File: src/rtl/fifo_event_arbiter.sv
`default_nettype none
// fifo_event_arbiter: round-robin merge of four event-framed FIFOs into one word stream.
// Optional macro ARB_TIMEOUT_EN adds a mid-event abort after TIMEOUT_CYCLES stalled cycles.
module fifo_event_arbiter #(
    parameter int TIMEOUT_CYCLES = 1024
) (
    input  logic        clk,
    input  logic        rst_n,
    input  logic [3:0]  fifo_empty_i,
    input  logic [3:0]  fifo_valid_i,
    input  logic [91:0] fifo_data_i,
    output logic [3:0]  read_enable_o,
    input  logic        hold_in_i,
    output logic [22:0] data_out_o,
    output logic        dv_o,
    output logic [1:0]  src_ch_o,
    output logic        busy_o,
    output logic        timeout_err_o
);

    typedef enum logic [1:0] {
        S_IDLE = 2'd0,
        S_REQ  = 2'd1,
        S_WAIT = 2'd2
    } state_t;

    state_t      state_q, state_d;
    logic [1:0]  grant_q, grant_d;
    logic [1:0]  last_grant_q, last_grant_d;
    logic [1:0]  rdy_q;
    logic [22:0] data_out_q, data_out_d;
    logic [1:0]  src_ch_q, src_ch_d;
    logic        dv_q, dv_d;
    logic [22:0] word;
    logic [2:0]  pick;
    logic        rd_block;

    // Returns {found, channel}; the last grant itself has the lowest priority.
    function automatic logic [2:0] rr_pick(input logic [1:0] last, input logic [3:0] empty);
        logic [2:0] sel;
        logic [1:0] idx;
        sel = 3'b000;
        for (int i = 4; i >= 1; i--) begin
            idx = last + 2'(i);
            if (!empty[idx]) begin
                sel = {1'b1, idx};
            end
        end
        return sel;
    endfunction

    assign pick = rr_pick(last_grant_q, fifo_empty_i);

    always_comb begin
        case (grant_q)
            2'd0:    word = fifo_data_i[22:0];
            2'd1:    word = fifo_data_i[45:23];
            2'd2:    word = fifo_data_i[68:46];
            default: word = fifo_data_i[91:69];
        endcase
    end

`ifdef ARB_TIMEOUT_EN
    localparam int CW = (TIMEOUT_CYCLES > 1) ? $clog2(TIMEOUT_CYCLES) : 1;
    localparam logic [CW-1:0] C_TMO_LAST = CW'(TIMEOUT_CYCLES - 1);

    logic [CW-1:0] cnt_q, cnt_d;
    logic [3:0]    discard_q, discard_d;
    logic          terr_q, terr_d;
    logic          capture;

    assign capture       = (state_q == S_WAIT) && fifo_valid_i[grant_q];
    // A channel whose read was abandoned stays unread until its stale word drains.
    assign rd_block      = discard_q[grant_q];
    assign timeout_err_o = terr_q;
`else
    assign rd_block      = 1'b0;
    assign timeout_err_o = (TIMEOUT_CYCLES < 0);
`endif

    always_comb begin
        state_d       = state_q;
        grant_d       = grant_q;
        last_grant_d  = last_grant_q;
        data_out_d    = data_out_q;
        src_ch_d      = src_ch_q;
        dv_d          = 1'b0;
        read_enable_o = 4'b0000;
`ifdef ARB_TIMEOUT_EN
        cnt_d         = cnt_q;
        terr_d        = 1'b0;
        discard_d     = discard_q & ~fifo_valid_i;
`endif
        case (state_q)
            S_IDLE: begin
                if (rdy_q[1] && !hold_in_i && pick[2]) begin
                    grant_d = pick[1:0];
                    state_d = S_REQ;
                end
            end
            S_REQ: begin
                if (!fifo_empty_i[grant_q] && !hold_in_i && !rd_block) begin
                    read_enable_o[grant_q] = 1'b1;
                    state_d                = S_WAIT;
                end
            end
            S_WAIT: begin
                if (fifo_valid_i[grant_q]) begin
                    data_out_d = word;
                    src_ch_d   = grant_q;
                    dv_d       = 1'b1;
                    if (word[22]) begin
                        last_grant_d = grant_q;
                        state_d      = S_IDLE;
                    end else begin
                        state_d = S_REQ;
                    end
                end
            end
            default: state_d = S_IDLE;
        endcase
`ifdef ARB_TIMEOUT_EN
        if (state_q == S_IDLE || capture) begin
            cnt_d = '0;
        end else if (cnt_q == C_TMO_LAST) begin
            cnt_d         = '0;
            read_enable_o = 4'b0000;
            data_out_d    = 23'h5FFFFF;
            src_ch_d      = grant_q;
            dv_d          = 1'b1;
            terr_d        = 1'b1;
            last_grant_d  = grant_q;
            state_d       = S_IDLE;
            if (state_q == S_WAIT) begin
                discard_d[grant_q] = 1'b1;
            end
        end else begin
            cnt_d = cnt_q + 1'b1;
        end
`endif
    end

    always_ff @(posedge clk or negedge rst_n) begin
        if (!rst_n) begin
            state_q      <= S_IDLE;
            grant_q      <= 2'd0;
            last_grant_q <= 2'd3;
            rdy_q        <= 2'b00;
            data_out_q   <= 23'd0;
            src_ch_q     <= 2'd0;
            dv_q         <= 1'b0;
        end else begin
            state_q      <= state_d;
            grant_q      <= grant_d;
            last_grant_q <= last_grant_d;
            rdy_q        <= {rdy_q[0], 1'b1};
            data_out_q   <= data_out_d;
            src_ch_q     <= src_ch_d;
            dv_q         <= dv_d;
        end
    end

`ifdef ARB_TIMEOUT_EN
    always_ff @(posedge clk or negedge rst_n) begin
        if (!rst_n) begin
            cnt_q     <= '0;
            discard_q <= 4'b0000;
            terr_q    <= 1'b0;
        end else begin
            cnt_q     <= cnt_d;
            discard_q <= discard_d;
            terr_q    <= terr_d;
        end
    end
`endif

    assign data_out_o = data_out_q;
    assign dv_o       = dv_q;
    assign src_ch_o   = src_ch_q;
    assign busy_o     = (state_q != S_IDLE);

endmodule
`default_nettype wire

File: config.mk
export PLATFORM = ihp-sg13g2
export DESIGN_NAME = fifo_event_arbiter
export DESIGN_NICKNAME = d
export VERILOG_FILES = /design/src/rtl/fifo_event_arbiter.sv
export SDC_FILE = /design/constraint.sdc
export NUM_CORES = 1
export LEC_CHECK = 0
export ABC_AREA = 1
export BUFFER_PORTS_ARGS = -buffer_cell sg13g2_buf_2
export CAP_MARGIN = 40
export CORE_MARGIN = 22
export CORE_UTILIZATION = 35
export DETAILED_ROUTE_END_ITERATION = 12
export PLACE_DENSITY_LB_ADDON = 0.1
export RECOVER_POWER = 25
export SYNTH_ARGS = -nofsm -noshare
export SYNTH_HDL_FRONTEND = slang
export SYNTH_SLANG_ARGS = --single-unit
File: constraint.sdc
create_clock -name clk -period 1.4 [get_ports clk]
set_input_delay 0.14 -clock clk [delete_from_list [all_inputs] [get_ports clk]]
set_output_delay 0.14 -clock clk [all_outputs]
set_load 0.01 [all_outputs]
Yosys cells after proc, flatten, opt, wreduce, memory -nomap -nowiden
Cells that the tools add are included.

Register bits: 34. Output and inout port bits: 32. Word-level logic and storage cells: 64.

$add $sub $neg: 3. $lt $le $gt $ge: 6. Equal/unequal tests: 7. Multiplexer cells: 28. Reductions and logical operators: 13.

Operator list (count): $pmux 23 s3 (1); $lt 2x3->1 const B (5); $bmux 1 s2 (6); $mux 3 (4); $mux 1 (10); $mux 4 (2); $mux 2 (3); $ne 2x2->1 const B (3); $pmux 2 s3 (1); $reduce_and 3->1 (2); $add 2x2->2 const B (2); $eq 2x1->1 const B (2); $eq 2x2->1 const B (2); $logic_and 1x1->1 (4); $logic_not 2->1 (2); $reduce_and 2->1 (2); $add 2x1->2 const B (1); $demux 1 s2 (1); $ge 2x1->1 const B (1); $logic_not 1->1 (2); $reduce_bool 2->1 (1).

Depth between registers and ports, before layout
Gate-level depths: netlist of the first run.

Depth in word-level cells: 9. Depth in mapped cells: 9.

Least setup slack after synthesis of the first run
OpenSTA, ideal clock, no wires.

Kind: register to register. Start point: register grant_q[1]. End point: register data_out_q[0], in the netlist data_out_o[0]. Library setup time: 126 ps. Data arrival time: 897 ps. Data required time: 1274 ps. Setup slack: 376 ps. Stages on the path, launching flop included: 9. Path buffers: 2. Clock period less this slack: 1024 ps. Cells stage by stage: dfrbpq_1 inv_1 nor2_2 a22oi_1 nand2_1 nand2_2 buf_2 buf_4 o21ai_1.

Word-level cells in the longest chain between the ends: 3.

RTL lines: start, declared (RTL line 28) `logic [1:0] grant_q, grant_d;`; start signal, assigned (RTL line 154) `grant_q <= grant_d;`; $bmux 1 s2 (RTL line 108) `if (fifo_valid_i[grant_q]) begin`; $mux 1 (implied by the code) (RTL line 108); $reduce_and 2->1 (no line); end signal, assigned (RTL line 157) `data_out_q <= data_out_d;`; end, declared (RTL line 31) `logic [22:0] data_out_q, data_out_d;`.

Several ways; a longest one is shown, not always the timed one. The select of a mux whose other input is x is not followed. A chain may end at the register's enable or synchronous reset.

Worst setup path in the final report of the first run
Start point: register grant_q[1]. End point: output port read_enable_o[2].

Word-level cells in the longest chain between the ends: 6.

RTL lines: $lt 2x3->1 (implied by the code) (tied with other cells) (RTL line 103) `read_enable_o[grant_q] = 1'b1;`; $logic_and 1x1->1 (implied by the code) or $mux 1 (tied branches) (RTL line 103, 102); $mux 1 (implied by the code) or $logic_not 1->1 (tied branches) (RTL line 103, 102); $demux 1 s2 or $logic_and 1x1->1 (tied branches) (RTL line 103, 102); $mux 4 * (RTL line 102) `if (!fifo_empty_i[grant_q] && !hold_in_i && !rd_block) begin`; $mux 4 * (RTL line 94) `case (state_q)`; end, declared (RTL line 12) `output logic [3:0] read_enable_o,`.

Every way passes the cells marked *; elsewhere a longest branch is shown, timed or not. The select of a mux whose other input is x is not followed.

==> results.toml, run 1 <==
[logic_synthesis]
syn_area_mm2 = 0.00374
yosysUniqueCellTypes = 23
synth_nets = 378
yosys_warnings = 1
synth_flop_cell = "dfrbpq_1"
synth_area_leaders = "dfrbpq_1 (45%), nand2_1 (14%), a22oi_1 (14%)"
synth_commonest_cells = "nand2_1 (72), a22oi_1 (47), dfrbpq_1 (34)"
synth_seq_area_share_pct = 44.5
synth.most_common_cell = "nand2_1"
synthCells = 275
avgSynthCellArea_um2 = 13.6
yosysTopAreaCellShare_pct = 44.5
yosysTopAreaCell = "dfrbpq_1"
ys_ff_latch = 34

[timing]
max_freq_ghz = 0.785
tightest_slew_ns = 0.228
worst_slack_ns = 0.126
drv_fanout = 0
fin_crit_sh_pct = 91.0
fin_setup_tns_ns = 0
finalCriticalPeriod_ns = 1.27
report.final.slew_viol_count = 0
clock_skew_ns = 0.00461
finalHoldViolations = 0
rsz0062_at_grt = "false"
slew-limit-headroom_pct = 90.9
setup_viol_count_final = 0

[clock_tree]
cts_tree = "done"
cts_sinks = 34
cts-root-buf = "buf_4"
numCtsBuffers = 9
hold_buffers = 0
htreeDepth = 3
clk_pin_slew_ns = 0.04
clk_latency_ns = 0.22
clk_path_buf_depth = 2

[route]
metal2Wirelength_um = 6350
wl_um = 11700
route.vias.total = 2376
drc_errors = 0
routed-wl-metal4_um = 301
drt_iter0_drc = 90
vias_per_cell = 5.41
postRouteAntennaNets = 0
avgRoutedWirePerCell_um = 26.7
route.metal3.wl_um = 5050
drtPass1Iterations = 4

[min_path]
hold_path_class = "flop to flop"
worstHoldStart = "rdy_q[0]$_DFF_PN0_"
holdPathStages = 0
whs_endpoint = "rdy_q[1]$_DFF_PN0_"

[cells_and_area]
multiInputGateArea_mm2 = 0.00185
finalInstanceArea_mm2 = 0.00525
n_antenna_cell = 0
syn2layout_area_growth_pct = 40.3
fin_cells = 439
fin_util_pct = 49.8
nNetsFinal = 538
n_fill_cell = 655
layout-drive-gt1-share_pct = 36.0
regArea_mm2 = 0.00167

[place]
port-buffer-count = 133
place_ws_ns = 0.0929
gp_routability_congestion = 0.625
dp.cells = 421
placement.cell_area_mm2 = 0.00504
hpwlAfterDp_um = 10000

[floorplanning]
tap_cells = 0
row_count = 27
ioPinCount = 135
die_h_um = 147
start_util_pct = 35.5
dieArea_mm2 = 0.0217
die_w_um = 147
core_area_mm2 = 0.0105

[worst_setup_path]
timing.rr.end = "data_out_o[21]$_DFFE_PN0P_"
worstReg2RegStart = "grant_q[1]$_DFFE_PN0P_"
cp-start-kind = "flop"
crit_path_frequent_cell = "buf_2"
crit_slowest_cell = "dfrbpq_2"
reg2reg_depth = 7
crit_path_max_incr_delay_ns = 0.22
crit_type = "flop to primary output"
worstPathArrival_ns = 1.13
rrSetupSlack_ns = 0.17
crit_fanout = 5
worst_setup_path_end_kind = "primary output"
cp.required_ns = 1.26
cp_cell_sequence = "inv_2 > nor2_2 > a22oi_1 > nand3_1 > nand2b_1 > buf_2 > nor2b_1 > buf_2"

[pwr]
power_density_mw_per_mm2 = 858
ir_worst_vdd_mv = 17.5
p_leak_nw = 355

[global_route]
gr-total-overflow = 0
grt_pass1_wl_um = 17500
grt_max_degree = 9
grt_antenna_before_repair = 0
grtUsageTotal_pct = 7.40
first_global_vias = 2513

[outcome]
status = "finished, final reports clean"

[flow_run]
maxCapViolations = 0
==> cell type report <==
type / instances / area share, %
Multi-Input combinational cell: 207 / 35.3
Sequential cell: 34 / 31.8
Timing Repair Buffer: 164 / 27.7
Clock buffer: 9 / 2.49
Inverter: 17 / 1.87
Clock inverter: 6 / 0.622
Tie cell: 2 / 0.277
==> cells by family (layout without fill, tap and decap cells) <==
family,Yosys count,in the layout,synth area share (%)
simple gates,124,124,26.5
xor+xnor,2,2,0.776
other cells,2,2,0.388
compound gates,81,81,22.0
buf+inv,32,196,5.82
flops,34,34,44.5
==> routing by layer <==
metal | GRT usage (%) | up-vias | share of wire, %
Metal1 | - | 1291 | -
Metal2 | 19.1 | 1051 | 54
Metal3 | 11.3 | 34 | 43
Metal4 | 0.172 | 0 | 2.6
Metal5 | 0 | - | 0
==> worst max-delay path by stage <==
| stage | startpoint | to | slack (ns) | depth (start not counted) |
|---|---|---|---|---|
| after global routing | grant_q[1]$_DFFE_PN0P_ | read_enable_o[0] | 0.01 | 8 |
| after detailed placement | grant_q[1]$_DFFE_PN0P_ | data_out_o[3]$_DFFE_PN0P_ | 0.09 | 7 |
| final | grant_q[1]$_DFFE_PN0P_ | read_enable_o[2] | 0.13 | 8 |
| after floorplan | grant_q[1]$_DFFE_PN0P_ | data_out_o[0]$_DFFE_PN0P_ | 0.38 | 8 |
| after global placement | grant_q[1]$_DFFE_PN0P_ | data_out_o[14]$_DFFE_PN0P_ | 0.1 | 7 |
| after CTS | grant_q[1]$_DFFE_PN0P_ | read_enable_o[2] | 0.04 | 8 |
==> cell usage in the layout (no fill, tap or decap), types with 3 or more instances in the layout <==
| cell type | instances |
|---|---|
| buf_2 | 136 |
| nand2_1 | 71 |
| a22oi_1 | 47 |
| dfrbpq_1 | 32 |
| o21ai_1 | 29 |
| buf_1 | 26 |
| and2_1 | 23 |
| inv_1 | 20 |
| buf_4 | 11 |
| nor2_1 | 8 |
| nand3_1 | 7 |
| nor2b_1 | 5 |
| nor2_2 | 4 |
| a21oi_1 | 4 |
| inv_2 | 3 |
==> worst max-delay path, delay by kind of cell (launching register included) <==
kind                   cells  cell delay, ns
AO/OA/AOI/OAI              1            0.08
buffers and inverters      3            0.25
flip-flops                 1            0.22
AND/OR/NAND/NOR            4            0.35
==> sequential cells by signal, summed over array words and instances, names as in the netlist <==
name	flops
data_out_o	23
grant_q	2
last_grant_q	2
rdy_q	2
src_ch_o	2
state_q	2
dv_o	1
==> report_power, final <==
group	switching (mW)	internal, mW	total, mW
clock network	0.239	0.248	0.487
registers	0.163	1.87	2.04
logic	1.11	0.863	1.98
==> per-stage QoR <==
stage	hold slack [ns]	total power, mW
floorplan	0.184	3.23
global placement	0.185	4.01
detailed placement	0.184	4.02
CTS	0.162	4.52
global route	0.200	4.85
finish	0.200	4.50
==> repair_timing <==
action                     CTS  global route
resized for setup            1             8
pin swaps                    0             1
setup buffers                2             1
setup endpoints to repair    2            13
Power figures use the tool's default switching activity.
==> inputs of run 2 (changes only) <==
Settings changed: PLACE_DENSITY_LB_ADDON 0.1 to default.
==> run 2 against run 1 <==
Clock-buffer cell count unchanged. Worst hold slack got worse by 0.0047 ns. Die area unchanged. Critical path type unchanged. Critical endpoint is now read_enable_o[3]. Largest cell class unchanged.
==> results.toml, run 2 (synthesis results as in run 1) <==
[worst_setup_path]
startpoint = "grant_q[1]$_DFFE_PN0P_"
reg2reg_depth = 9
crit_path_max_incr_delay_ns = 0.21
critPathBufInv = 2
crit_fanout = 5
cp-start-kind = "flop"
rrSetupSlack_ns = 0.18
timing.rr.end = "data_out_o[12]$_DFFE_PN0P_"
cp.required_ns = 1.26
worst_setup_path_end_kind = "primary output"
crit_type = "flop to primary output"
cp_cell_sequence = "nand2_1 > inv_1 > a21oi_1 > nand3_1 > nand2b_2 > nor2_1 > buf_2"
crit_cells = 7
crit_slowest_cell = "dfrbpq_2"
worstSetupEndpoint = "read_enable_o[3]"
crit_family = "simple AND/OR/NAND/NOR gates"
worstReg2RegStart = "grant_q[1]$_DFFE_PN0P_"
worstPathArrival_ns = 1.12

[pwr]
power_mw = 4.47
p_leak_nw = 352
power_density_mw_per_mm2 = 855
ir_worst_vdd_mv = 8.01

[timing]
fin_crit_sh_pct = 90.1
worst_slack_ns = 0.139
report.final.slew_viol_count = 0
finalHoldViolations = 0
drv_fanout = 0
fin_setup_tns_ns = 0
max_freq_ghz = 0.793
clock_skew_ns = 0.00509
rsz0062_at_grt = "false"
finalCriticalPeriod_ns = 1.26
slew-limit-headroom_pct = 90.0
setup_viol_count_final = 0
tightest_slew_ns = 0.251

[clock_tree]
clk_path_buf_depth = 2
htreeDepth = 3
cts-root-buf = "buf_4"
numCtsBuffers = 9
clk_latency_ns = 0.22
clk_pin_slew_ns = 0.04
cts_sinks = 34
cts_tree = "done"

[route]
avgRoutedWirePerCell_um = 26.1
wl_um = 11500
drt_iter0_drc = 81
route.vias.total = 2400
postRouteAntennaNets = 0
vias_per_cell = 5.45
drc_errors = 0
drtPass1Iterations = 4

[global_route]
grt_antenna_before_repair = 0
first_global_vias = 2474
grt_max_degree = 9
grtUsageTotal_pct = 7.32
gr-total-overflow = 0
grt_pass1_wl_um = 17300

[cells_and_area]
layout-drive-gt1-share_pct = 34.3
mostFrequentLayoutCells = "buf_2 (134), nand2_1 (72), a22oi_1 (47), dfrbpq_1 (32), buf_1 (31)"
fin_util_pct = 49.7
n_fill_cell = 683
regArea_mm2 = 0.00167
n_antenna_cell = 0
final_common_cell = "buf_2"
nNetsFinal = 539
largest_reg_flops = 23
syn2layout_area_growth_pct = 39.8
multiInputGateArea_mm2 = 0.00185

[floorplanning]
die_h_um = 147
core_area_mm2 = 0.0105
row_count = 27
dieArea_mm2 = 0.0217
tap_cells = 0
start_util_pct = 35.5
die_w_um = 147
ioPinCount = 135

[outcome]
status = "finished, final reports clean"

[place]
port-buffer-count = 133
hpwlAfterDp_um = 9950
gp_routability_congestion = 0.603
place_ws_ns = 0.165

[min_path]
hold_path_class = "flop to flop"

[flow_run]
maxCapViolations = 0
## run 2: changes by cell type in the layout (fill, tap and decap cells not counted), moves of 2 or more
cell   delta
inv_2     -2
buf_4     -2
inv_1     +2
buf_2     -2
buf_1     +5
## run 2: final cells by class
cell class / instances / area share (%)
multi-input cells: 207 / 35.3
flip-flops and latches: 34 / 31.9
repair buffers: 165 / 27.5
clock buffers: 9 / 2.50
inverters: 17 / 1.80
clock inverters: 6 / 0.624
tie cells: 2 / 0.277
## run 2: how the worst min path moves through the flow
stage | end | start | cells after the start | slack (ns)
floorplan | rdy_q[1]$_DFF_PN0_ | rdy_q[0]$_DFF_PN0_ | 0 | 0.18
global placement | rdy_q[1]$_DFF_PN0_ | rdy_q[0]$_DFF_PN0_ | 0 | 0.19
detailed placement | rdy_q[1]$_DFF_PN0_ | rdy_q[0]$_DFF_PN0_ | 0 | 0.18
CTS | data_out_o[7]$_DFFE_PN0P_ | rst_n | 1 | 0.17
global route | data_out_o[5]$_DFFE_PN0P_ | fifo_data_i[74] | 4 | 0.21
finish | rdy_q[1]$_DFF_PN0_ | rdy_q[0]$_DFF_PN0_ | 0 | 0.20
## run 2: repair_timing
item	CTS	global route
setup buffers	0	1
hold buffers	0	0
setup endpoints to repair	0	4
gates resized for setup	0	4
## run 2: metal layers
metal	GRT usage, %	up-vias	routed length [um]	part of all wire, %
Metal2	19.8	1041	6380	56
Metal4	0	0	412	3.6
Metal3	10.7	62	4690	41
Metal1	-	1297	-	-
Metal5	0	-	0	0
## run 2: worst reg2reg max path: cells and delay by family (launching register included)
| family | cells | stage delay, ns |
|---|---|---|
| flops | 1 | 0.21 |
| compound gates | 2 | 0.14 |
| buf+inv | 3 | 0.43 |
| simple gates | 4 | 0.32 |
## run 2: metrics by stage
stage               std cells  area [um2]  hold WS (ns)
floorplan                 275        3740         0.184
global route              440        5230         0.206
detailed placement        424        5050         0.184
CTS                       439        5210         0.166
global placement          424        5050         0.186
finish                    440        5230         0.195
## run 2: power by group
part / switching (mW) / internal, mW
Sequential: 0.164 / 1.87
Clock: 0.231 / 0.248
Combinational: 1.10 / 0.855
Total: 1.49 / 2.98
==> inputs of run 3 (changes only) <==
Settings changed: BUFFER_PORTS_ARGS -buffer_cell sg13g2_buf_2 to -buffer_cell sg13g2_buf_4, PLACE_DENSITY from default to 0.67.
Clock period 1.4 ns to 1.1 ns, I/O delays scaled along.
==> run 3 against run 2 <==
The flow now finishes with violations (negative setup slack). Cell count up 5.5%. Wire length increased by 17%. Flip-flop and latch count is the same. Total power rose by 50%. Die area did not move. Sequential share of layout area down 6.3 points. Largest power group is now combinational logic.
==> results.toml, run 3 (synthesis results as in run 1) <==
[outcome]
violations = "negative setup slack"
status = "finished, violations left"

[pwr]
ir_worst_vdd_mv = 15.8
p_leak_nw = 314
power_mw = 6.70
power_density_mw_per_mm2 = 1030

[floorplanning]
ioPinCount = 135
dieArea_mm2 = 0.0217
core_area_mm2 = 0.0105
die_w_um = 147
row_count = 27
start_util_pct = 35.5
die_h_um = 147
tap_cells = 0

[route]
postRouteAntennaNets = 0
wl_um = 13400
drt_iter0_drc = 185
vias_per_cell = 5.70
drtPass1Iterations = 6
avgRoutedWirePerCell_um = 28.9
drc_errors = 0
route.vias.total = 2645

[timing]
fin_crit_sh_pct = 117
worst_slack_ns = -0.188
rsz0062_at_grt = "true"
report.final.slew_viol_count = 0
finalHoldViolations = 0
slew-limit-headroom_pct = 91.0
tightest_slew_ns = 0.226
holdWs_ns = 0.171
setup_viol_count_final = 33
finalCriticalPeriod_ns = 1.29
drv_fanout = 0
clock_skew_ns = 0.0105
max_freq_ghz = 0.777

[place]
hpwlAfterDp_um = 10900
gp_routability_congestion = 0.585
port-buffer-count = 133
dp.cells = 427

[flow_run]
maxCapViolations = 0

[worst_setup_path]
worst_setup_path_end_kind = "primary output"
crit_type = "flop to primary output"
worstPathArrival_ns = 1.18
cp-start-kind = "flop"
cp.required_ns = 0.99
crit_fanout = 5

[clock_tree]
clk_latency_ns = 0.23
cts-root-buf = "buf_4"
numCtsBuffers = 9
cts_sinks = 34
hold_buffers = 0
htreeDepth = 3
clk_pin_slew_ns = 0.05
clk_path_buf_depth = 2
cts_tree = "done"

[cells_and_area]
largest_reg_flops = 23
n_antenna_cell = 0
nNetsFinal = 563
final_common_cell = "buf_4"
multiInputGateArea_mm2 = 0.00188
fin_cells = 464
regArea_mm2 = 0.00167
n_fill_cell = 546
layout-drive-gt1-share_pct = 40.7
mostFrequentLayoutCells = "buf_4 (147), nand2_1 (66), a22oi_1 (47), dfrbpq_1 (31), buf_1 (30)"
syn2layout_area_growth_pct = 74.4

[global_route]
grt_max_degree = 9
grtUsageTotal_pct = 8.10
gr-total-overflow = 0
grt_antenna_before_repair = 0
first_global_vias = 2626
grt_pass1_wl_um = 19000

[min_path]
hold_path_class = "input pin to async pin"
run 3: changes by cell type in the layout (fill, tap and decap cells not counted), moves of 4 or more:
cell	delta
buf_4	+138
buf_2	-125
buf_8	+7
nand2_1	-6
nand2_2	+6
buf_16	+5
inv_1	-4
inv_2	+4
run 3: power by group:
group          internal (mW)  switching (mW)
clock network          0.316           0.340
logic                   1.82            1.60
registers               2.39           0.234
run 3: final cells by class:
| type | count | area share (%) |
|---|---|---|
| Clock buffer | 9 | 2.00 |
| Clock inverter | 6 | 0.501 |
| Inverter | 17 | 1.56 |
| Multi-Input combinational cell | 207 | 28.8 |
| Sequential cell | 34 | 25.6 |
| Tie cell | 2 | 0.222 |
| Timing Repair Buffer | 189 | 41.3 |
run 3: worst max-delay path: stages (launching register included):
cell and delay (ns):
dfrbpq_2 0.22, inv_2 0.04, nor2_2 0.05, a22oi_1 0.10, nand3_1 0.13, nand2b_2 0.19, nor2b_1 0.09, buf_4 0.12
run 3: worst paths after layout:
check / start / to / slack (ns) / cells after the start
min in group clk: fifo_data_i[41] / data_out_o[18]$_DFFE_PN0P_ / 0.17 / 4
worst max-delay path: grant_q[1]$_DFFE_PN0P_ / read_enable_o[0] / -0.19 / 7
worst max register to register: grant_q[1]$_DFFE_PN0P_ / state_q[0]$_DFFE_PN0P_ / -0.17 / 13
worst min-delay path: rst_n / data_out_o[11]$_DFFE_PN0P_ / 0.17 / 1
worst min register to register: rdy_q[0]$_DFF_PN0_ / rdy_q[1]$_DFF_PN0_ / 0.20 / 0
max in group asynchronous: rst_n / data_out_o[21]$_DFFE_PN0P_ / 0.62 / 2
run 3: per-stage QoR:
| step | setup WS (ns) | util, % | cell area, um2 | TNS [ns] |
|---|---|---|---|---|
| 3_3_place_gp | 0.00878 | 55.4 | 5840 | 0 |
| 3_5_place_dp | -0.0166 | 55.4 | 5840 | -0.0366 |
| 6_report | -0.188 | 61.9 | 6520 | -2.63 |
| 5_1_grt | -0.287 | 61.9 | 6520 | -4.55 |
| 2_1_floorplan | 0.0762 | - | 3740 | 0 |
| 4_1_cts | -0.157 | 58.4 | 6160 | -0.694 |
run 3: what timing repair did:
item / 4_1_cts / 5_1_grt
pin swaps: 4 / 23
endpoints found under the setup margin: 15 / 34
endpoints found under the hold margin: 0 / 0
resized for setup: 15 / 41
setup buffers: 15 / 9
run 3: layer usage:
layer   up-vias  GRT usage [%]  routed length, um
Metal3       78           10.2               4750
Metal2     1221           23.7               8260
Metal5        -              0                  0
Metal1     1346              -                  -
Metal4        0          0.258                391
